File: src/rtl/r_router_n_pkg.sv
// Shared types and constants for the R-channel router.
package r_router_n_pkg;

  localparam logic [1:0] RESP_OKAY   = 2'b00;
  localparam logic [1:0] RESP_DECERR = 2'b11;

  // Select field is stored at a fixed width wide enough for any legal SELW.
  localparam int SEL_MAX_W = 8;

  typedef struct packed {
    logic [SEL_MAX_W-1:0] sel;
    logic [7:0]           len;
  } rd_entry_t;

  function automatic rd_entry_t make_entry(input logic [SEL_MAX_W-1:0] sel,
                                           input logic [7:0] len);
    rd_entry_t e;
    e.sel = sel;
    e.len = len;
    return e;
  endfunction

endpackage

File: src/rtl/r_router_n_skid.sv
// Two-entry skid buffer with a registered output stage. Input ready is a
// pure function of registered occupancy, so out_ready_i never reaches
// in_ready_o combinationally.
module r_skid #(
  parameter int W = 35
) (
  input  logic         clk_i,
  input  logic         rst_i,
  input  logic         in_valid_i,
  output logic         in_ready_o,
  input  logic [W-1:0] in_data_i,
  output logic         out_valid_o,
  input  logic         out_ready_i,
  output logic [W-1:0] out_data_o
);

  logic         out_valid_q;
  logic [W-1:0] out_data_q;
  logic         skid_valid_q;
  logic [W-1:0] skid_data_q;
  logic         in_fire_s;

  assign in_ready_o  = !skid_valid_q;
  assign in_fire_s   = in_valid_i && !skid_valid_q;
  assign out_valid_o = out_valid_q;
  assign out_data_o  = out_data_q;

  // Refill the output register from the skid entry first, then from the input;
  // park an input beat in the skid entry while the output is stalled.
  always_ff @(posedge clk_i or posedge rst_i) begin
    if (rst_i) begin
      out_valid_q  <= 1'b0;
      out_data_q   <= '0;
      skid_valid_q <= 1'b0;
      skid_data_q  <= '0;
    end else if (!out_valid_q || out_ready_i) begin
      if (skid_valid_q) begin
        out_valid_q  <= 1'b1;
        out_data_q   <= skid_data_q;
        skid_valid_q <= 1'b0;
      end else if (in_fire_s) begin
        out_valid_q <= 1'b1;
        out_data_q  <= in_data_i;
      end else begin
        out_valid_q <= 1'b0;
      end
    end else if (in_fire_s) begin
      skid_valid_q <= 1'b1;
      skid_data_q  <= in_data_i;
    end
  end

endmodule

File: src/rtl/r_router_n.sv
// Read-data router: an in-order FIFO of {sel, len} picks which slave R
// channel feeds the master; unmapped selects are answered by an internal
// DECERR source that emits len+1 zero-data beats.
module r_router_n
  import r_router_n_pkg::*;
#(
  parameter int NS    = 5,
  parameter int DW    = 32,
  parameter int SELW  = 3,
  parameter int DEPTH = 4
) (
  input  logic             clk,
  input  logic             rst,
  input  logic             ar_push,
  input  logic [SELW-1:0]  ar_sel,
  input  logic [7:0]       ar_len,
  output logic             ar_full,
  input  logic [NS*DW-1:0] s_rdata,
  input  logic [NS*2-1:0]  s_rresp,
  input  logic [NS-1:0]    s_rlast,
  input  logic [NS-1:0]    s_rvalid,
  output logic [NS-1:0]    s_rready,
  output logic [DW-1:0]    m_rdata,
  output logic [1:0]       m_rresp,
  output logic             m_rlast,
  output logic             m_rvalid,
  input  logic             m_rready
);

  localparam int AW = $clog2(DEPTH);
  localparam int CW = $clog2(DEPTH + 1);
  localparam int PW = DW + 3;
  localparam logic [CW-1:0]        FULL_CNT = CW'(DEPTH);
  localparam logic [SEL_MAX_W-1:0] NS_SEL   = SEL_MAX_W'(NS);

  rd_entry_t       mem_q [DEPTH];
  logic [AW-1:0]   wptr_q, rptr_q;
  logic [CW-1:0]   count_q;
  logic [7:0]      beat_q;

  rd_entry_t       head_s;
  logic            empty_s, mapped_s, push_s, pop_s;
  logic            can_accept_s, beat_fire_s;
  logic            src_valid_s, src_last_s;
  logic [DW-1:0]   src_data_s;
  logic [1:0]      src_resp_s;
  logic [PW-1:0]   skid_out_s;

  assign ar_full     = (count_q == FULL_CNT);
  assign empty_s     = (count_q == '0);
  assign head_s      = mem_q[rptr_q];
  assign mapped_s    = (head_s.sel < NS_SEL);
  assign push_s      = ar_push && !ar_full;
  assign beat_fire_s = src_valid_s && can_accept_s;
  assign pop_s       = beat_fire_s && src_last_s;

  // Pick the beat source named by the FIFO head (slave channel or DECERR).
  always_comb begin
    src_valid_s = 1'b0;
    src_last_s  = 1'b0;
    src_data_s  = '0;
    src_resp_s  = RESP_OKAY;
    if (!empty_s && !mapped_s) begin
      src_valid_s = 1'b1;
      src_resp_s  = RESP_DECERR;
      src_last_s  = (beat_q == head_s.len);
    end else if (!empty_s) begin
      for (int i = 0; i < NS; i++) begin
        if (head_s.sel == SEL_MAX_W'(i)) begin
          src_valid_s = s_rvalid[i];
          src_last_s  = s_rlast[i];
          src_data_s  = s_rdata[i*DW +: DW];
          src_resp_s  = s_rresp[i*2 +: 2];
        end else begin
          src_valid_s = src_valid_s;
        end
      end
    end else begin
      src_valid_s = 1'b0;
    end
  end

  // Only the slave at the head of the queue ever sees ready.
  for (genvar g = 0; g < NS; g++) begin : g_rready
    assign s_rready[g] = !empty_s && (head_s.sel == SEL_MAX_W'(g)) && can_accept_s;
  end

  // Queue bookkeeping: pointers wrap naturally, push and pop may coincide.
  always_ff @(posedge clk or posedge rst) begin
    if (rst) begin
      wptr_q  <= '0;
      rptr_q  <= '0;
      count_q <= '0;
      for (int i = 0; i < DEPTH; i++) mem_q[i] <= '0;
    end else begin
      if (push_s) begin
        mem_q[wptr_q] <= make_entry(SEL_MAX_W'(ar_sel), ar_len);
        wptr_q        <= wptr_q + AW'(1);
      end
      if (pop_s) rptr_q <= rptr_q + AW'(1);
      case ({push_s, pop_s})
        2'b10:   count_q <= count_q + CW'(1);
        2'b01:   count_q <= count_q - CW'(1);
        default: count_q <= count_q;
      endcase
    end
  end

  // DECERR beat counter: counts 0..len, back to 0 on the final beat.
  always_ff @(posedge clk or posedge rst) begin
    if (rst) begin
      beat_q <= 8'd0;
    end else if (beat_fire_s && !empty_s && !mapped_s) begin
      beat_q <= src_last_s ? 8'd0 : beat_q + 8'd1;
    end
  end

  r_skid #(.W(PW)) u_skid (
    .clk_i       (clk),
    .rst_i       (rst),
    .in_valid_i  (src_valid_s),
    .in_ready_o  (can_accept_s),
    .in_data_i   ({src_resp_s, src_last_s, src_data_s}),
    .out_valid_o (m_rvalid),
    .out_ready_i (m_rready),
    .out_data_o  (skid_out_s)
  );

  assign {m_rresp, m_rlast, m_rdata} = skid_out_s;

endmodule

File: config.mk
export PLATFORM = asap7
export DESIGN_NAME = r_router_n
export DESIGN_NICKNAME = d
export VERILOG_FILES = /design/src/rtl/r_router_n_pkg.sv /design/src/rtl/r_router_n_skid.sv /design/src/rtl/r_router_n.sv
export SDC_FILE = /design/constraint.sdc
export NUM_CORES = 1
export LEC_CHECK = 0
export BUFFER_PORTS_ARGS = -buffer_cell BUFx2_ASAP7_75t_R
export CORE_MARGIN = 1.5
export CORE_UTILIZATION = 35
export CORNER = WC
export CTS_CLUSTER_SIZE = 28
export DETAILED_ROUTE_END_ITERATION = 12
export GPL_TIMING_DRIVEN = 0
export REMOVE_ABC_BUFFERS = 1
export SETUP_SLACK_MARGIN = 30.0
export SYNTH_ARGS = -nofsm -noshare
export SYNTH_HDL_FRONTEND = slang
export SYNTH_SLANG_ARGS = --single-unit
File: constraint.sdc
# times in ps, capacitances in fF
create_clock -name clk -period 1360 [get_ports clk]
set_input_delay 272 -clock clk [delete_from_list [all_inputs] [get_ports clk]]
set_output_delay 272 -clock clk [all_outputs]
set_load 3 [all_outputs]
File: asap7_excerpts/config.mk
# From asap7/config.mk (excerpt)
# A value set with ?= is a default, which the design's own settings replace.
export DONT_USE_CELLS          = *x1p*_ASAP7* *xp*_ASAP7*
export DONT_USE_CELLS          += SDF* ICG*
export IO_PLACER_H             ?= M4
export IO_PLACER_V             ?= M5
export MIN_ROUTING_LAYER       ?= M2
export MIN_CLK_ROUTING_LAYER   ?= M4
export MAX_ROUTING_LAYER       ?= M7
File: asap7_excerpts/tech.lef
# From asap7/lef/asap7_tech_1x_201209.lef (excerpt)
LAYER M1
  TYPE ROUTING ;
  DIRECTION VERTICAL ;
  PITCH 0.036 ;
  WIDTH 0.018 ;
END M1
LAYER M2
  TYPE ROUTING ;
  DIRECTION HORIZONTAL ;
  WIDTH 0.018 ;
  PITCH 0.045 0.036 ;
END M2
LAYER M3
  TYPE ROUTING ;
  DIRECTION VERTICAL ;
  PITCH 0.036 ;
  WIDTH 0.018 ;
END M3
LAYER M4
  TYPE ROUTING ;
  DIRECTION HORIZONTAL ;
  PITCH 0.048 ;
  WIDTH 0.024 ;
END M4
LAYER M5
  TYPE ROUTING ;
  DIRECTION VERTICAL ;
  PITCH 0.048 ;
  WIDTH 0.024 ;
END M5
LAYER M6
  TYPE ROUTING ;
  DIRECTION HORIZONTAL ;
  PITCH 0.064 ;
  WIDTH 0.032 ;
END M6
LAYER M7
  TYPE ROUTING ;
  DIRECTION VERTICAL ;
  PITCH 0.064 ;
  WIDTH 0.032 ;
  TYPE ROUTING ;
  DIRECTION VERTICAL ;
END M7
# From asap7/lef/asap7sc7p5t_28_R_1x_220121a.lef (excerpt)
SITE asap7sc7p5t
  CLASS CORE ;
  SIZE 0.054 BY 0.270 ;
END asap7sc7p5t
File: asap7_excerpts/setRC.tcl
# From asap7/setRC.tcl (excerpt)
# Resistance in kohm and capacitance in fF, per um of wire. Final timing uses extracted values instead.
set_layer_rc -layer M2 -resistance 4.62311E-02 -capacitance 1.84542E-01
set_layer_rc -layer M3 -resistance 3.63251E-02 -capacitance 1.53955E-01
set_layer_rc -layer M4 -resistance 2.03083E-02 -capacitance 1.89434E-01
set_layer_rc -layer M5 -resistance 1.93005E-02 -capacitance 1.71593E-01
set_layer_rc -layer M6 -resistance 1.18619E-02 -capacitance 1.76146E-01
set_layer_rc -layer M7 -resistance 1.25311E-02 -capacitance 1.47030E-01
set_wire_rc -signal -resistance 3.23151E-02 -capacitance 1.73323E-01
set_wire_rc -clock -resistance 5.13971E-02 -capacitance 1.44549E-01
File: asap7_excerpts/cells.lib
/* An excerpt, not the whole library; the values are those that the flow read. It holds, for a
   selection of cell families, the type with the most instances after synthesis of the first run. It
   also covers part of the worst setup path after layout of the first run. Some of that path's arcs
   have their delay table, in full. The other tables are samples, cut to their first index points.
   Units and nominal conditions, the same in each file, are given once. Other cells, attributes and
   tables are omitted. */
/* asap7/lib/NLDM/asap7sc7p5t_AO_RVT_SS_nldm_211120.lib.gz */
library (asap7sc7p5t_AO_RVT_SS_nldm_211120) {
  delay_model : table_lookup;
  capacitive_load_unit (1,ff);
  leakage_power_unit : "1pW";
  time_unit : "1ps";
  voltage_unit : "1V";
  input_threshold_pct_fall : 50;
  input_threshold_pct_rise : 50;
  nom_temperature : 100;
  nom_voltage : 0.63;
  output_threshold_pct_fall : 50;
  output_threshold_pct_rise : 50;
  slew_lower_threshold_pct_fall : 10;
  slew_lower_threshold_pct_rise : 10;
  slew_upper_threshold_pct_fall : 90;
  slew_upper_threshold_pct_rise : 90;
  operating_conditions (PVT_0P63V_100C) {
    process : 1;
    temperature : 100;
    voltage : 0.63;
  }
  cell (AO21x1_ASAP7_75t_R) {
    area : 0.08748;
    leakage_power () {
      value : 1595.57;
    }
    pin (Y) {
      direction : output;
      function : "(A1 * A2) + (B)";
      max_capacitance : 46.08;
    }
    pin (A1) {
      direction : input;
      capacitance : 0.514506;
    }
    pin (A2) {
      direction : input;
      capacitance : 0.528252;
    }
    pin (B) {
      direction : input;
      capacitance : 0.529141;
    }
  }
}
/* asap7/lib/NLDM/asap7sc7p5t_INVBUF_RVT_SS_nldm_220122.lib.gz */
library (asap7sc7p5t_INVBUF_RVT_SS_nldm_211120) {
  cell (INVx1_ASAP7_75t_R) {
    area : 0.04374;
    leakage_power () {
      value : 707.158;
    }
    pin (Y) {
      direction : output;
      function : "!A";
      max_capacitance : 46.08;
    }
    pin (A) {
      direction : input;
      capacitance : 0.578766;
    }
  }
}
/* asap7/lib/NLDM/asap7sc7p5t_OA_RVT_SS_nldm_211120.lib.gz */
library (asap7sc7p5t_OA_RVT_SS_nldm_211120) {
  power_lut_template (power_template_7x7_x1) {
    variable_1 : input_transition_time;
    variable_2 : total_output_net_capacitance;
  }
  cell (OA21x2_ASAP7_75t_R) {
    area : 0.10206;
    leakage_power () {
      value : 2495.68;
    }
    pin (Y) {
      direction : output;
      function : "(A1 * B) + (A2 * B)";
      max_capacitance : 92.16;
      internal_power () {
        related_pin : "B";
        when : "(!A1 * A2)";
        rise_power (power_template_7x7_x1) {
          index_1 ("5, 10");
          index_2 ("1.44, 2.88");
          values ( \
            "0.137654, 0.143701", \
            "0.135728, 0.141562" \
          );
        }
      }
    }
    pin (A1) {
      direction : input;
      capacitance : 0.513005;
    }
    pin (A2) {
      direction : input;
      capacitance : 0.542924;
    }
    pin (B) {
      direction : input;
      capacitance : 0.531608;
    }
  }
}
/* asap7/lib/NLDM/asap7sc7p5t_SEQ_RVT_SS_nldm_220123.lib */
library (asap7sc7p5t_SEQ_RVT_SS_nldm_220123) {
  lu_table_template (delay_template_7x7) {
    variable_1 : input_net_transition;
    variable_2 : total_output_net_capacitance;
  }
  power_lut_template (passive_power_template_7x1) {
    variable_1 : input_transition_time;
  }
  cell (DFFASRHQNx1_ASAP7_75t_R) {
    area : 0.37908;
    leakage_power () {
      value : 4004.39;
    }
    pin (QN) {
      direction : output;
      function : "IQN";
      max_capacitance : 46.08;
      timing () {
        related_pin : "CLK";
        timing_sense : non_unate;
        timing_type : rising_edge;
        cell_fall (delay_template_7x7) {
          index_1 ("5, 10, 20, 40, 80, 160, 320");
          index_2 ("0.72, 1.44, 2.88, 5.76, 11.52, 23.04, 46.08");
          values ( \
            "80.3453, 89.6984, 103.894, 124.444, 157.11, 215.258, 327.35", \
            "82.1774, 91.5516, 105.75, 126.286, 158.988, 217.08, 329.112", \
            "85.879, 95.2297, 109.433, 129.978, 162.66, 220.817, 332.963", \
            "92.7843, 102.134, 116.347, 136.878, 169.595, 227.733, 339.94", \
            "103.8, 113.186, 127.4, 147.952, 180.674, 238.76, 350.848", \
            "119.48, 128.851, 143.06, 163.615, 196.357, 254.443, 366.515", \
            "141.763, 151.05, 165.217, 185.76, 218.484, 276.574, 388.898" \
          );
        }
      }
    }
    pin (CLK) {
      direction : input;
      capacitance : 0.433982;
      internal_power () {
        when : "(!D * !RESETN * !SETN * !QN)";
        rise_power (passive_power_template_7x1) {
          index_1 ("5, 10, 20");
          values ( \
            "0.212268, 0.210696, 0.208206" \
          );
        }
      }
    }
    pin (D) {
      direction : input;
      capacitance : 0.527811;
    }
    pin (RESETN) {
      direction : input;
      capacitance : 0.704025;
    }
    pin (SETN) {
      direction : input;
      capacitance : 1.02641;
    }
    ff (IQN,IQNN) {
      clear : "!SETN";
      clocked_on : "CLK";
      next_state : "!D";
      preset : "!RESETN";
    }
  }
}
/* asap7/lib/NLDM/asap7sc7p5t_SIMPLE_RVT_SS_nldm_211120.lib.gz */
library (asap7sc7p5t_SIMPLE_RVT_SS_nldm_211120) {
  lu_table_template (delay_template_7x7_x1) {
    variable_1 : input_net_transition;
    variable_2 : total_output_net_capacitance;
  }
  cell (AND3x1_ASAP7_75t_R) {
    area : 0.08748;
    pin (Y) {
      direction : output;
      function : "(A * B * C)";
      max_capacitance : 46.08;
      timing () {
        related_pin : "B";
        timing_sense : positive_unate;
        timing_type : combinational;
        cell_rise (delay_template_7x7_x1) {
          index_1 ("5, 10, 20, 40, 80, 160, 320");
          index_2 ("0.72, 1.44, 2.88, 5.76, 11.52, 23.04, 46.08");
          values ( \
            "33.6569, 39.564, 49.8215, 68.7837, 105.788, 179.452, 326.543", \
            "34.9345, 40.8306, 51.0762, 70.0418, 107.052, 180.686, 327.81", \
            "37.3614, 43.2361, 53.491, 72.458, 109.476, 183.121, 330.244", \
            "42.0792, 47.922, 58.1606, 77.1528, 114.174, 187.835, 334.959", \
            "49.7232, 55.8127, 66.2877, 85.4191, 122.484, 196.174, 343.306", \
            "61.1258, 67.4347, 78.0918, 97.4716, 134.817, 208.641, 355.692", \
            "77.8002, 84.6738, 95.8631, 115.464, 152.936, 227.205, 374.672" \
          );
        }
      }
    }
    pin (A) {
      direction : input;
      capacitance : 0.548668;
    }
    pin (B) {
      direction : input;
      capacitance : 0.511133;
    }
    pin (C) {
      direction : input;
      capacitance : 0.510343;
    }
  }
  cell (NAND2x1_ASAP7_75t_R) {
    area : 0.08748;
    leakage_power () {
      value : 1019.9;
    }
    pin (Y) {
      direction : output;
      function : "(!A) + (!B)";
      max_capacitance : 46.08;
    }
    pin (A) {
      direction : input;
      capacitance : 0.924899;
    }
    pin (B) {
      direction : input;
      capacitance : 0.924444;
    }
  }
}
Word-level counts from Yosys, hierarchy flattened. Cells that the tools add are included.

Flip-flop bits (word level): 151. Output and inout port bits: 42.

Add/subtract/negate cells: 5. $lt $le $gt $ge: 4. Equal/unequal tests: 8. Mux-type cells: 42. Bitwise logic cells: 3. Reduce and logical (&&, ||, !) cells: 30.

Operator list (number): 32-bit two-way mux (7); 35-bit two-way mux (2); 64-bit bitwise mux (1); 16-bit two-way mux (3); 16-bit binary-select mux with 2-bit select (1); 16-bit demux with 2-bit select (1); 1-bit two-way mux (18); 1-bit logical AND (17); 8-bit by 2-bit equality test with 1-bit output, second input constant (2); 2-bit two-way mux (7); 8-bit by 1-bit adder with 8-bit output, second input constant (1); 8-bit by 1-bit equality test with 1-bit output, second input constant (1); 8-bit by 3-bit equality test with 1-bit output, second input constant (1); 8-bit equality test (1); 8-bit zero test (1); 8-bit by 3-bit less-than comparator with 1-bit output, second input constant (1); 8-bit two-way mux (1); 3-bit >= comparator, second input constant (2); 2-bit NOT with 3-bit output (2); 3-bit one-hot mux with 2 select lines (1); 2-bit nonzero test (3); 1-bit zero test (5); 2-bit by 1-bit adder with 2-bit output, second input constant (2); 2-bit AND reduction (2); 9 further kinds (9).

Longest topological paths before layout. Gate-level depths: netlist of the first run.

Word-level depth: 16. Depth in mapped cells: 13. Mapped depth without buffers: 9.

Modules after synthesis. From an unflattened synthesis of the first run, not the netlist that was laid out.

Cells, all modules: 909. Area, all modules: 124.557 sq um.

Modules (own cells, without submodules): r_router_n (instances 1, cells each 559, area each 72.506 sq um, seq. area each 22.366 sq um); r_skid (instances 1, cells each 350, area each 52.051 sq um, seq. area each 27.294 sq um).

Worst setup path after synthesis of the first run. OpenSTA, ideal clock, no wires.

Path type: register to output. From: register rptr_q[1]. To: output s_rready[2]. Arrival time: 414.1 ps. Required time: 1088.0 ps. Setup slack: 673.9 ps. Stages on the path, launching flop included: 8. Cell sequence: DFFASRHQNx1 BUFx6f AND2x2 AO211x2 AND2x2 BUFx2 BUFx2 AND3x1.

Cells in the longest elaborated chain, start to end: 7.

RTL lines: start, declared (RTL line r_router_n.sv:37) `logic [AW-1:0] wptr_q, rptr_q;`; start signal, assigned (RTL line r_router_n.sv:100) `if (pop_s) rptr_q <= rptr_q + AW'(1);`; 2-bit NOT with 3-bit output (implied by the code) (RTL line r_router_n.sv:51) `assign head_s = mem_q[rptr_q];`; 16-bit binary-select mux with 2-bit select (RTL line r_router_n.sv:51); 16-bit two-way mux (implied by the code) (2 in a row) (RTL line r_router_n.sv:51); 8-bit by 2-bit equality test with 1-bit output (RTL line r_router_n.sv:85) `assign s_rready[g] = !empty_s && (head_s.sel == SEL_MAX_W'(g)) && can_accept_s;`; 1-bit logical AND (2 in a row) (RTL line r_router_n.sv:85); end, declared (RTL line r_router_n.sv:22) `output logic [NS-1:0] s_rready,`.

No other way between the ends. The select of a mux whose other input is x is not followed.

Worst setup path after layout of the first run.
From: register rptr_q[0]. To: output s_rready[0].

Cells in the longest elaborated chain, start to end: 7.

RTL lines (RTL line): 2-bit NOT with 3-bit output (implied by the code) (r_router_n.sv:51); 16-bit binary-select mux with 2-bit select (r_router_n.sv:51); 16-bit two-way mux (implied by the code) (2 in a row) (r_router_n.sv:51); 8-bit zero test (r_router_n.sv:85); 1-bit logical AND (2 in a row) (r_router_n.sv:85).

No other way between the ends. The select of a mux whose other input is x is not followed.

Use of the excerpt's cells after synthesis of the first run.
Instances and area: DFFASRHQNx1 (number 131, total area 49.659 sq um); OA21x2 (number 95, total area 9.696 sq um); INVx1 (number 93, total area 4.068 sq um); NAND2x1 (number 83, total area 7.261 sq um); AO21x1 (number 60, total area 5.249 sq um); AND3x1 (number 38, total area 3.324 sq um); other types (35) (number 342, total area 40.605 sq um); all cells (number 842, total area 119.862 sq um).

Slew, load and delay along the final worst setup path of the first run. With extracted wires. A load is pins plus wire; the timer also models wire resistance, so a delay can differ from the table's value at that load.

Path type: register to output. Launch clock arrival: 123.6 ps.

Arc by arc: DFFASRHQNx1 (arc CLK to QN, edge in and out rise to fall, wire delay to the input 0.0 ps, input transition 22.1 ps, load capacitance 15.25 fF, cell delay 180.9 ps); INVx3 (arc A to Y, edge in and out fall to rise, wire delay to the input 2.7 ps, input transition 184.4 ps, load capacitance 11.22 fF, cell delay 79.5 ps); AO211x2 (arc C to Y, edge in and out rise to rise, wire delay to the input 0.8 ps, input transition 102.7 ps, load capacitance 25.34 fF, cell delay 133.7 ps); AND4x2 (arc D to Y, edge in and out rise to rise, wire delay to the input 4.1 ps, input transition 202.9 ps, load capacitance 7.26 fF, cell delay 103.4 ps); AND3x1 (arc B to Y, edge in and out rise to rise, wire delay to the input 1.3 ps, input transition 71.8 ps, load capacitance 0.52 fF, cell delay 46.5 ps); BUFx2 (arc A to Y, edge in and out rise to rise, wire delay to the input 0.0 ps, input transition 20.6 ps, load capacitance 3.97 fF, cell delay 38.6 ps).

Arrival time: 716.0 ps. Required time: 1088.0 ps. Setup slack: 372.0 ps.

==> results of run 1 <==
## worst min-delay path by stage
stage | start | end | slack [ps] | depth (start not counted)
after floorplan | u_skid.skid_data_q[34]$_DFFE_PP0P_ | u_skid.skid_data_q[34]$_DFFE_PP0P_ | 81 | 1
after global placement | u_skid.skid_data_q[15]$_DFFE_PP0P_ | u_skid.skid_data_q[15]$_DFFE_PP0P_ | 83 | 1
after detailed placement | u_skid.skid_data_q[4]$_DFFE_PP0P_ | u_skid.skid_data_q[4]$_DFFE_PP0P_ | 84 | 1
after CTS | u_skid.skid_data_q[4]$_DFFE_PP0P_ | u_skid.skid_data_q[4]$_DFFE_PP0P_ | 84 | 1
after global routing | u_skid.skid_data_q[22]$_DFFE_PP0P_ | u_skid.skid_data_q[22]$_DFFE_PP0P_ | 85 | 1
final | u_skid.skid_data_q[4]$_DFFE_PP0P_ | u_skid.skid_data_q[4]$_DFFE_PP0P_ | 83 | 1
## sequential cells by signal, indices dropped and copies added (netlist names), 2 cells and up
name and count:
mem_q 44, rptr_q 2, u_skid.skid_data_q 35, wptr_q 2, count_q 3, beat_q 8
u_skid.out_data_o 35
## stage by stage
| stage | setup TNS [ps] | instances | setup WS, ps | util, % | hold slack [ps] |
|---|---|---|---|---|---|
| 3_3_place_gp | -6629 | 1279 | -193.5 | 41.57 | 82.96 |
| 5_1_grt | 0 | 1345 | 341.7 | 44.73 | 85.12 |
| 2_1_floorplan | 0 | 907 | 106.4 | - | 81.03 |
| 3_5_place_dp | 0 | 1309 | 410.7 | 43.00 | 83.74 |
| 6_report | 0 | 1345 | 372.0 | 44.73 | 82.52 |
| 4_1_cts | 0 | 1341 | 365.7 | 44.56 | 83.70 |
## worst max-delay path, cell delays in order (launching register included)
cell and delay (ps):
DFFASRHQNx1_ASAP7_75t_R 181, INVx3_ASAP7_75t_R 80, AO211x2_ASAP7_75t_R 134, AND4x2_ASAP7_75t_R 103
AND3x1_ASAP7_75t_R 47, BUFx2_ASAP7_75t_R 39
## placed cells by master (no fill, tap or decap), drive strengths merged, types with 2 or more instances in the layout
cell type	synthesis	final
AND4	2	2
NAND3	2	2
AND2	38	38
OAI21	11	11
AND3	38	38
NOR2	9	9
AO32	21	21
OA211	11	11
AO21	62	62
OR4	3	3
OA31	2	2
AO211	6	6
AOI211	4	4
NAND2	83	83
AOI21	43	43
OR2	10	10
DFFASRHQN	131	131
AO221	28	28
BUF	65	297
AO22	16	16
TIEHI	1	131
AO222	33	33
XNOR2	12	12
OR3	17	17
INV	95	100
OA21	95	95
## layer usage
layer,global-route usage (%),share of wire (%)
M2,19.78,39
M3,15.75,45
M6,0,0
M4,2.840,10
M7,0,0
M5,3.264,5.9
## report_power, final
| part | leakage [nW] | total (W) | internal [W] | switching, W |
|---|---|---|---|---|
| Sequential | 334 | 0.000196 | 0.000163 | 0.0000325 |
| Clock | 105 | 0.0000943 | 0.0000580 | 0.0000361 |
| Combinational | 1020 | 0.000515 | 0.000261 | 0.000253 |
## logic make-up after synthesis
kind of cell	Yosys count	share of synthesized area [%]
AO/OA/AOI/OAI	333	33.27
AND/OR/NAND/NOR	204	15.18
buffers and inverters	160	8.320
flip-flops	131	41.43
XOR/XNOR	13	1.764
other	1	0.03649
## layout make-up
| cell class | count | area [um2] | share of cell area, % |
|---|---|---|---|
| clock inverters | 5 | 0.4228 | 0.2788 |
| clock buffers | 27 | 4.855 | 3.201 |
| multi-input cells | 550 | 60.19 | 39.68 |
| well taps | 136 | 3.966 | 2.615 |
| flip-flops and latches | 131 | 49.66 | 32.74 |
| tie cells | 131 | 5.730 | 3.778 |
| inverters | 95 | 4.257 | 2.807 |
| repair buffers | 270 | 22.60 | 14.90 |
==> impl_summary.md, run 1 <==
Synthesis
The area of the mapped netlist is approximately 120 um2. The cell count after synthesis came out at 842. In the post-synthesis netlist, the cell with the most instances is DFFASRHQNx1_ASAP7_75t_R. Sequential cells were found to cover between 40% and 50% of the synthesized design area.

For this run, asynchronously set or reset flops after synthesis account for 100.0%. The number of warning messages in the yosys log is 1. The most used flip-flop cell after synthesis is DFFASRHQNx1_ASAP7_75t_R. The average instance in the mapped netlist occupies ~0.14 um2. In this run, synthesis produced a sequential element count of 131.

In this run the biggest area consumer among cell types represents between 40% and 50% of the synthesized area. The largest total area in the synthesized netlist belongs to DFFASRHQNx1_ASAP7_75t_R. In the synthesized netlist, the cells that appear most often are DFFASRHQNx1_ASAP7_75t_R, OA21x2_ASAP7_75t_R, INVx1_ASAP7_75t_R, NAND2x1_ASAP7_75t_R, AO21x1_ASAP7_75t_R. The count of different cell masters after synthesis is 41. Sorting the synthesized cells by area gives the leading types as DFFASRHQNx1_ASAP7_75t_R, OA21x2_ASAP7_75t_R, NAND2x1_ASAP7_75t_R.

Route
The post-route M2 wirelength is approximately 1300 um. The routed via count divided by cell count is approximately 7.3. The average wire length per cell after detail routing is ~2.5 um. The remaining antenna violation count after routing is 0. Detailed routing placed a total of between 300 and 400 um of wire on M4. The number of optimization iterations in the first detailed-route pass is 4. The residual DRC count is 0. The routed layout has around 9800 vias. The routed wire length on M3 is approximately 1500 um. The total wire length after detailed routing is approximately 3300 um.

The DRC violation total after the first TritonRoute iteration is 200.

Floorplanning
The die covers ~460 um2. The initial utilization of the core area, before any placement, comes to 35.35%. The x dimension of the die is 21.51 um.

Measured along the y axis, the die boundary spans around 22 um. The number of top-level pins is roughly 240. The area inside the core boundary is 339.1 um2. Row generation in the floorplan step produced 68 rows.

Timing
The largest clock skew in the final design is ~9.1 ps. The number of pins with negative max-slew slack in the final report came to 0. Setup repair after global routing left no endpoint under its margin. For the pin with the worst max-slew slack, the measured transition is around 300 ps. The smallest clock period supported by the final layout is computed as approximately 990 ps. In this run the tightest slew margin relative to its limit is around 6%. The portion of the clock cycle consumed by the worst path in the final layout is 72.65%.

The final number of hold-violating endpoints is 0. Setup violations remaining at the end of the flow were counted as 0. The highest attainable clock frequency is about 1000 MHz.

Place
Routability-driven placement finished with a final weighted congestion of ~0.55. The total cell area at the placement stage is about 150 um2. The count of buffers added on input and output ports is around 240. The placed wire-length estimate after detailed placement is about 2500 um.

Critical path
STA classifies the critical path startpoint as a register. The setup path with the least slack is of type register to output pin. The path depth of the worst reg2reg path is 9. The highest fanout seen on the critical path is 29. The beginning of the critical path is rptr_q[0]$_DFFE_PP0P_. The endpoint identified for the worst register-to-register timing path is u_skid.out_data_o[13]$_DFFE_PP0P_. The worst setup path is captured at an output pin.

The register-to-register setup slack is 402 ps. The required arrival time at the worst endpoint is ~1100 ps. The arrival time at the worst endpoint is about 700 ps. The launch point of the worst reg-to-reg path is rptr_q[0]$_DFFE_PP0P_. In this run the worst setup path terminates at s_rready[0].

CTS
Buffers inserted during clock tree synthesis total 17. The number of resized instances in the post-cts repair step is 0. The setup fix buffers added after clock tree synthesis is 0. The clock tree synthesis step divided the H-tree into 4 levels. Clock-pin slew was measured on the worst setup and hold paths at approximately 22 ps. The number of hold buffers added after CTS was 0.

The maximum clock insertion buffer count is 2. The clock net in this run drives a total of approximately 130 sinks. CTS placed an instance of BUFx4_ASAP7_75t_R at the clock tree root. TritonCTS built the clock tree. The source-to-sink clock delay at the later pin of the worst-skew pair is 126 ps.

Power and ir drop
The overall power consumption is 0.0008053 W. For this design the static power due to leakage is between 1000 and 1500 nW. The power per cell area is about 5300 nW/um2. The worst-case IR drop observed on VDD is between 0.001 and 0.0015 V.

Cells and area
The finished cells cover approximately 150 um2. The area growth from synthesis to layout is 26.54%. The total of fill cells in the finished design is about 1800. In the final layout, the share of cells above drive strength 1 is 42.68%.

The antenna diode instance count is 0. The net count of the finished layout is between 1000 and 1500.

Status
The flow ran to the end, and the final reports show no timing, DRC or antenna violations.

Job
The max capacitance violation total is 0.

Global routing
The remaining global-route overflow is 0. The first global-routing pass estimated 4900 um of wire. Global routing consumed, over all layers together, under 10% of the routing resources. The number of global-route vias before repair is ~9000. The largest net degree at the start of global routing is 45.

Worst hold path
The worst hold path belongs to the class register to register.
(Power assumes the default switching activity.)
==> inputs of run 2 (changes only) <==
==> constraint.sdc (replaced) <==
# times in ps, capacitances in fF
create_clock -name clk -period 915 [get_ports clk]
set_input_delay 183 -clock clk [delete_from_list [all_inputs] [get_ports clk]]
set_output_delay 183 -clock clk [all_outputs]
set_load 3 [all_outputs]
==> run 2 against run 1 <==
Total power is 50% higher. Largest cell class unchanged. Die area did not move. Worst hold slack got worse by 5.3 ps. Highest routed layer unchanged. Largest power group unchanged. Clock-buffer cell count is the same. Final cell count rose by 0.59%.
==> impl_summary.md, run 2 (same netlist as run 1, synthesis figures left out) <==
Route
The remaining antenna violation count after routing is 0 (unchanged). The length of routed M4 wiring is 381 um (was 341 um). The total wire length after detailed routing was 3411 um (was 3304 um). The post-route M2 wirelength was 1311 um (was 1292 um). The average wire length per cell after detail routing was 2.521 um (was 2.457 um). The routed wire length on M3 was 1510 um (was 1474 um). The routed via count divided by cell count was 7.386 (was 7.271).

The number of optimization iterations in the first detailed-route pass is 4 (unchanged). The residual DRC count is 0 (unchanged). The DRC violation total after the first TritonRoute iteration came to 246 (was 200).

The number of vias after detailed routing is 9993 (was 9779).

Timing
The largest clock skew in the final design was 9.340 ps (was 9.074 ps). The total setup violations reported at the end of the flow came to 0 (unchanged). The final number of hold-violating endpoints came to 0 (unchanged). Of the available clock period, the critical path in the final layout requires approximately 91%. Static timing analysis puts the maximum clock frequency at around 1200 MHz.

The relative slew slack is 3.596% (was 6.025%). The smallest hold slack is 77.23 ps (was 82.52 ps). The number of pins with negative max-slew slack in the final report was 0 (unchanged). Setup repair after global routing missed its margin: no (unchanged). The slew at the pin with the worst max-slew slack is 308.5 ps (was 300.7 ps). After layout, the minimum clock period comes to a little over 800 ps.

Critical path
The most numerous cell on the critical path is BUFx6f_ASAP7_75t_R. The kind of critical path is register to register (was register to output pin). The cell at the slowest stage of the critical path is DFFASRHQNx1_ASAP7_75t_R (unchanged).

The nature of the critical path endpoint is a register (was output pin). The required arrival time at the worst endpoint was 1007 ps (was 1088 ps). The highest fanout seen on the critical path came to 20 (was 29). Worst path cell trace: BUFx6f, INVx3, AO211x2, OA211x2, AND2x2, AOI221x1, OA21x2, OR3x2, BUFx6f, BUFx6f, BUFx6f, NAND2x1, OA21x2 (was INVx3, AO211x2, AND4x2, AND3x1, BUFx2). The critical path launch point type is a register (unchanged). The arrival time at the worst endpoint is 921 ps (was 716 ps). The stage delay of the slowest cell on the critical path came to 99 ps (was 181 ps).

CTS
The maximum clock insertion buffer count came to 2 (unchanged). The source-to-sink clock delay at the later pin of the worst-skew pair was 127 ps (was 126 ps). The clock-pin slew on the worst setup and hold paths is 23 ps (was 22 ps). The clock tree from TritonCTS is done (unchanged). The total clock sinks is 131 (unchanged). The CTS H-tree depth was 4 (unchanged).

The number of CTS-inserted buffers was 17 (unchanged). The number of hold buffers added after CTS came to 0 (unchanged). The buffer type at the clock tree root is BUFx4_ASAP7_75t_R (unchanged).

Place
The count of port buffers added during placement is 236 (unchanged). The final weighted congestion of routability-driven global placement was 0.5513 (unchanged). The total placed cells including tap cells is 1309 (unchanged). The placed wire-length estimate after detailed placement is 2453 um (unchanged).

Cells and area
The most frequent standard cell in the layout excluding fill and tap cells is BUFx2_ASAP7_75t_R (unchanged). The ratio of cells with drive above 1 in the final layout is 43.14% (was 42.68%). The antenna diode instance count was 0 (unchanged). The final layout net count came to 1399 (was 1391). The final non-filler cell total is 1353 (was 1345). The register with the highest flop count is mem_q (unchanged). The total of fill cells in the finished design is 1787 (was 1781). The share of the core filled with cells in the final layout was 45.03% (was 44.73%). The area growth from synthesis to layout is 27.38% (was 26.54%). Most frequent cells in the layout: BUFx2_ASAP7_75t_R, DFFASRHQNx1_ASAP7_75t_R, TIEHIx1_ASAP7_75t_R, OA21x2_ASAP7_75t_R, INVx1_ASAP7_75t_R (unchanged). The flip-flop count of the largest register after layout is 44 (unchanged).

Floorplanning
The height of the chip is 21.51 um (unchanged). The x dimension of the die is 21.51 um (unchanged). The number of top-level pins is 237 (unchanged). The total die area came to 462.5 um2 (unchanged).

The starting density of the core came to 35.35% (unchanged). The area inside the core boundary came to 339.1 um2 (unchanged). The row count is 68 (unchanged).

Global routing
The largest net degree at the start of global routing is 45 (unchanged). The global router's overall resource usage is 8.704% (was 8.447%). The first-pass GRT wire length is 5018 um (was 4900 um). The number of global-route vias before repair is 8848 (was 8755). The remaining global-route overflow is 0 (unchanged).

Status
Outcome: finished, final reports clean (unchanged).

Job
The max capacitance violation total is 0 (unchanged).

Worst hold path
The class of the tightest hold or removal check is input port to register (was register to register).

Power and ir drop
The cell leakage power was 1472 nW (was 1461 nW). The power per cell area is 7908 nW/um2 (was 5310 nW/um2). The worst ir drop on vdd is 0.002019 V (was 0.001348 V).
## run 2: cell count changes in the layout (fill, tap and decap cells not counted), sizes merged
cell | previous run | this run
AO211 | 6 | 8
BUF | 297 | 303
## run 2: stage by stage
step	total power, W	area, um2	setup WS [ps]	TNS [ps]
global route	0.001255	152.7	64.81	0
finish	0.001207	152.7	86.08	0
floorplan	0.0009007	119.8	-338.6	-11809
detailed placement	0.001057	145.8	-34.27	-803.2
global placement	0.001043	140.9	-638.5	-49790
CTS	0.001208	152.0	35.37	0
## run 2: final cells by class
class	count	area, um2	share of cell area, %
tie	131	5.730	3.753
tap	136	3.966	2.597
multi-input combinational	552	60.73	39.77
clock inverter	5	0.4228	0.2769
sequential	131	49.66	32.52
inverter	95	4.272	2.798
timing repair buffer	276	23.05	15.10
clock buffer	27	4.855	3.180
## run 2: path summary, 6_finish.rpt
path | start | end | slack, ps | cells after the start
worst max-delay path | rptr_q[1]$_DFFE_PP0P_ | u_skid.skid_data_q[14]$_DFFE_PP0P_ | 86 | 13
worst min-delay path | m_rready | u_skid.out_valid_o$_DFFE_PP0P_ | 77 | 2
worst max register to register | rptr_q[1]$_DFFE_PP0P_ | u_skid.skid_data_q[14]$_DFFE_PP0P_ | 86 | 13
worst min register to register | u_skid.skid_data_q[4]$_DFFE_PP0P_ | u_skid.skid_data_q[4]$_DFFE_PP0P_ | 82 | 1
max in group asynchronous | rst | u_skid.skid_data_q[13]$_DFFE_PP0P_ | 666 | 4
min in group asynchronous | rst | u_skid.skid_data_q[18]$_DFFE_PP0P_ | 83 | 2
## run 2: layer usage
| layer | global-route usage [%] | part of all wire, % | vias to the layer above |
|---|---|---|---|
| M1 | - | - | 3616 |
| M4 | 3.067 | 11 | 145 |
| M7 | 0 | 0 | - |
| M6 | 0 | 0 | 0 |
| M5 | 3.455 | 6.1 | 0 |
| M3 | 16.03 | 44 | 677 |
| M2 | 20.41 | 38 | 5555 |
## run 2: power breakdown
part	switching, W	internal, W
sequential	0.0000459	0.000242
combinational	0.000386	0.000392
clock	0.0000540	0.0000863
total	0.000486	0.000720
## run 2: critical path, delay by kind of cell, from the launching register on
family	cells	cell delay, ps
DFF	1	99
AOI/OAI and AO/OA	5	287
buffers and inverters	5	218
and+or+nand+nor	3	176
## run 2: what timing repair did
item | CTS | global route
cloned | 2 | 0
resized for setup | 1 | 2
hold endpoints to repair | 0 | 0
setup endpoints to repair | 63 | 38
setup buffers | 5 | 1
pin swaps | 2 | 4
==> inputs of run 3 (changes only) <==
--- a/config.mk
+++ b/config.mk
@@ -16,4 +16,6 @@
 export SETUP_SLACK_MARGIN = 30.0
 export SYNTH_ARGS = -nofsm -noshare
 export SYNTH_HDL_FRONTEND = slang
+export SYNTH_HIERARCHICAL = 1
+export SYNTH_MINIMUM_KEEP_SIZE = 0
 export SYNTH_SLANG_ARGS = --single-unit
==> run 3 against run 2 <==
Utilization increased by 0.098 points. Clock skew increased by 0.48 ps. First-iteration DRC count decreased by 41%. Global-route usage decreased by 0.59 points. Total power increased by 6.7%. Flip-flop and latch count unchanged. Critical path type is now register to output pin.
==> impl_summary.md, run 3 <==
Status
Outcome: finished, final reports clean (unchanged).

Synthesis
The dominant cell type by area after synthesis was DFFASRHQNx1_ASAP7_75t_R (unchanged). The most instantiated library cell after synthesis is NAND2x1_ASAP7_75t_R (was DFFASRHQNx1_ASAP7_75t_R). Most area-consuming cells after synthesis: DFFASRHQNx1_ASAP7_75t_R, OA21x2_ASAP7_75t_R, NAND2x1_ASAP7_75t_R (unchanged). The synthesized area per cell is 0.1370 um2 (was 0.1424 um2). The fraction of registers with async set or reset after synthesis is 100.0% (unchanged). The number of warning messages in the yosys log is 33 (was 1). Most instantiated cells after synthesis: NAND2x1_ASAP7_75t_R, OA21x2_ASAP7_75t_R, DFFASRHQNx1_ASAP7_75t_R, AND2x2_ASAP7_75t_R, INVx1_ASAP7_75t_R (was DFFASRHQNx1_ASAP7_75t_R, OA21x2_ASAP7_75t_R, INVx1_ASAP7_75t_R, NAND2x1_ASAP7_75t_R, AO21x1_ASAP7_75t_R).

The area of the mapped netlist is 124.6 um2 (was 119.9 um2). The sequential-to-total area share from yosys stat was 39.87% (was 41.43%). The number of cells produced by synthesis is 909 (was 842). The count of different cell masters after synthesis is 39 (was 41). The most used flip-flop cell after synthesis is DFFASRHQNx1_ASAP7_75t_R (unchanged). The number of register bits inferred by synthesis is 131 (unchanged). The share of Yosys cell area claimed by the top area cell type is 39.87% (was 41.43%).

Route
The number of vias after detailed routing is 9678 (was 9993). The routed via count divided by cell count was 6.840 (was 7.386). The remaining antenna violation count after routing was 0 (unchanged). The average wire length per cell after detail routing came to 2.275 um (was 2.521 um). The residual DRC count is 0 (unchanged). The DRC violation total after the first TritonRoute iteration was 146 (was 246). The number of optimization iterations in the first detailed-route pass came to 4 (unchanged). The total wire length after detailed routing is 3219 um (was 3411 um).

Critical path
The highest fanout seen on the critical path is 10 (was 20). The launch point of the worst reg-to-reg path is rptr_q[1]$_DFFE_PP0P_ (unchanged). The nature of the critical path endpoint is an output pin (was register). The beginning of the critical path was rptr_q[1]$_DFFE_PP0P_ (unchanged). The kind of critical path is register to output pin (was register to register). The register-to-register setup slack is 68 ps (was 86 ps). The required arrival time at the worst endpoint is 732 ps (was 1007 ps). The critical path launch point type is a register (unchanged). The capturing point of the worst reg2reg path is u_skid/skid_data_q[15]$_DFFE_PP0P_ (was u_skid.skid_data_q[14]$_DFFE_PP0P_). The path depth of the worst reg2reg path is 19 (was 13). The arrival time at the worst endpoint is 666 ps (was 921 ps).

Place
The worst slack at placement is -127.3 ps (was -34.27 ps). The final weighted congestion of routability-driven global placement is 0.5351 (was 0.5513). The placed wire-length estimate after detailed placement came to 2486 um (was 2453 um). The count of port buffers added during placement is 236 (unchanged).

Power and ir drop
The relative contribution of the clock network to total power is 11.0% (was 11.6%). The power per cell area is 8132 nW/um2 (was 7908 nW/um2). The net load switching power is 0.0004860 W (was 0.0004856 W). The cell leakage power is 1615 nW (was 1472 nW). The fraction of power consumed by sequential logic is 23.3% (was 23.9%).

The internal portion of total power is 0.0008008 W (was 0.0007203 W). The part of the power in combinational logic came to 65.7% (was 64.5%). The worst ir drop on vdd is 0.002205 V (was 0.002019 V). The switching power as a share of total power is 37.72% (was 40.22%).

The overall power consumption is 0.001288 W (was 0.001207 W).

Cells and area
The area of the multi-input gates is 64.79 um2 (was 60.73 um2). The antenna diode instance count came to 0 (unchanged). The total of fill cells in the finished design came to 1806 (was 1787).

The most frequent standard cell in the layout excluding fill and tap cells is BUFx2_ASAP7_75t_R (unchanged). The final layout net count is 1460 (was 1399). The combined flip-flop and latch cell area is 49.66 um2 (unchanged).

Most frequent cells in the layout: BUFx2_ASAP7_75t_R, NAND2x1_ASAP7_75t_R, OA21x2_ASAP7_75t_R, DFFASRHQNx1_ASAP7_75t_R, TIEHIx1_ASAP7_75t_R (was BUFx2_ASAP7_75t_R, DFFASRHQNx1_ASAP7_75t_R, TIEHIx1_ASAP7_75t_R, OA21x2_ASAP7_75t_R, INVx1_ASAP7_75t_R). The flip-flop count of the largest register after layout came to 44 (unchanged). The share of the core filled with cells in the final layout is 45.13% (was 45.03%). The area growth from synthesis to layout is 27.20% (was 27.38%). The ratio of cells with drive above 1 in the final layout is 49.96% (was 43.14%).

The register with the highest flop count is mem_q (unchanged).

CTS
The clock-pin slew on the worst setup and hold paths came to 23 ps (about the same). The total clock sinks was 131 (unchanged). The number of hold buffers added after CTS is 0 (unchanged). The maximum clock insertion buffer count is 2 (unchanged).

The source-to-sink clock delay at the later pin of the worst-skew pair came to 128 ps (was 127 ps). The number of CTS-inserted buffers is 17 (unchanged). The CTS H-tree depth came to 4 (unchanged). The buffer type at the clock tree root is BUFx4_ASAP7_75t_R (unchanged). The clock tree from TritonCTS is done (unchanged).

Timing
The largest clock skew in the final design is 9.818 ps (was 9.340 ps). The number of pins with negative max-slew slack in the final report was 0 (unchanged). The smallest hold slack is 66.10 ps (was 77.23 ps). The highest attainable clock frequency was 1178 MHz (was 1206 MHz). The relative slew slack is 31.27% (was 3.596%). The portion of the clock cycle consumed by the worst path in the final layout is 92.76% (was 90.59%). The total setup violations reported at the end of the flow was 0 (unchanged).

The final number of hold-violating endpoints came to 0 (unchanged). The slew at the pin with the worst max-slew slack is 219.9 ps (was 308.5 ps). The final critical-path required period is 848.7 ps (was 828.9 ps). Setup repair after global routing missed its margin: no (unchanged). The worst setup margin came to 66.25 ps (was 86.08 ps).

Global routing
The number of global-route vias before repair was 9155 (was 8848). The largest net degree at the start of global routing was 43 (was 45). The first-pass GRT wire length is 4945 um (was 5018 um). The global router's overall resource usage is 8.114% (was 8.704%). The remaining global-route overflow is 0 (unchanged).

Worst hold path
The class of the tightest hold or removal check is input port to async pin (was input port to register).

Floorplanning
The row count came to 69 (was 68). The total die area came to 478.0 um2 (was 462.5 um2). The height of the chip is 21.86 um (was 21.51 um). The x dimension of the die came to 21.86 um (was 21.51 um). The number of top-level pins was 237 (unchanged). The area inside the core boundary is 351.1 um2 (was 339.1 um2). The starting density of the core is 35.48% (was 35.35%).

Job
The max capacitance violation total is 0 (unchanged).
run 3: cell types whose count changed after synthesis, moves of 24 or more:
| cell | previous run | this run |
|---|---|---|
| OA21x2_ASAP7_75t_R | 95 | 157 |
| AND2x2_ASAP7_75t_R | 38 | 73 |
| INVx1_ASAP7_75t_R | 93 | 69 |
| AOI21x1_ASAP7_75t_R | 43 | 0 |
| NAND2x1_ASAP7_75t_R | 83 | 175 |
| AO221x1_ASAP7_75t_R | 28 | 2 |
| AND3x1_ASAP7_75t_R | 38 | 8 |
run 3: power by group through the flow:
| stage | Clock [W] | Sequential [W] | Combinational, W |
|---|---|---|---|
| 6_report | 0.000142 | 0.000301 | 0.000846 |
| 5_1_grt | 0.000149 | 0.000305 | 0.000890 |
| 3_5_place_dp | 0 | 0.000306 | 0.000838 |
| 3_3_place_gp | 0 | 0.000312 | 0.000788 |
| 4_1_cts | 0.000144 | 0.000301 | 0.000850 |
| 2_1_floorplan | 0 | 0.000304 | 0.000663 |
run 3: what timing repair did:
action / CTS / global route
pin swaps: 1 / 2
setup buffers: 2 / 2
resized for setup: 8 / 1
endpoints found under the setup margin: 63 / 7
run 3: critical path, cell delays in order, from the launching register on:
cell                     delay [ps]
DFFASRHQNx1_ASAP7_75t_R          95
BUFx6f_ASAP7_75t_R               41
BUFx6f_ASAP7_75t_R               34
NAND2x1_ASAP7_75t_R              14
OA211x2_ASAP7_75t_R              75
NOR2x2_ASAP7_75t_R               30
BUFx6f_ASAP7_75t_R               37
BUFx6f_ASAP7_75t_R               33
AND3x2_ASAP7_75t_R               59
BUFx6f_ASAP7_75t_R               40
AND3x1_ASAP7_75t_R               37
BUFx2_ASAP7_75t_R                37
run 3: cell families after synthesis:
kind of cell | Yosys count | share of synthesized area [%]
buffers and inverters | 150 | 8.334
and+or+nand+nor | 306 | 22.02
AOI/OAI and AO/OA | 307 | 28.01
DFF | 131 | 39.87
xor gates and xnor gates | 13 | 1.697
other | 2 | 0.07023
run 3: worst max-delay path by stage:
| stage | to | depth (start not counted) | slack [ps] |
|---|---|---|---|
| after floorplan | u_skid/skid_data_q[0]$_DFFE_PP0P_ | 8 | -376 |
| after global placement | u_skid/out_data_o[25]$_DFFE_PP0P_ | 8 | -682 |
| after detailed placement | u_skid/skid_data_q[15]$_DFFE_PP0P_ | 17 | -127 |
| after CTS | s_rready[4] | 11 | 26 |
| after global routing | s_rready[4] | 11 | 36 |
| final | s_rready[4] | 11 | 66 |
run 3: final cells by class:
cell class | instances | area share, %
sequential | 131 | 31.34
clock buffer | 26 | 3.083
tie | 131 | 3.616
timing repair buffer | 287 | 16.21
clock inverter | 5 | 0.2669
tap | 138 | 2.540
multi-input combinational | 626 | 40.89
inverter | 71 | 2.052
run 3: layer usage:
metal	track usage, %	part of all wire [%]	up-vias	wire length (um)
M7	0	0	-	0
M6	0	0	8	0
M5	3.264	6.0	8	194
M4	2.954	9.0	152	291
M3	15.72	46	518	1489
M2	17.95	39	5311	1241
M1	-	-	3681	-
run 3: metrics by stage:
| stage | TNS (ps) | instances | instance area [um2] |
|---|---|---|---|
| after floorplan | -26504 | 959 | 123.0 |
| after global placement | -49726 | 1333 | 144.2 |
| after detailed placement | -2004 | 1380 | 152.5 |
| after CTS | 0 | 1413 | 158.2 |
| after global routing | 0 | 1415 | 158.4 |
| final | 0 | 1415 | 158.4 |
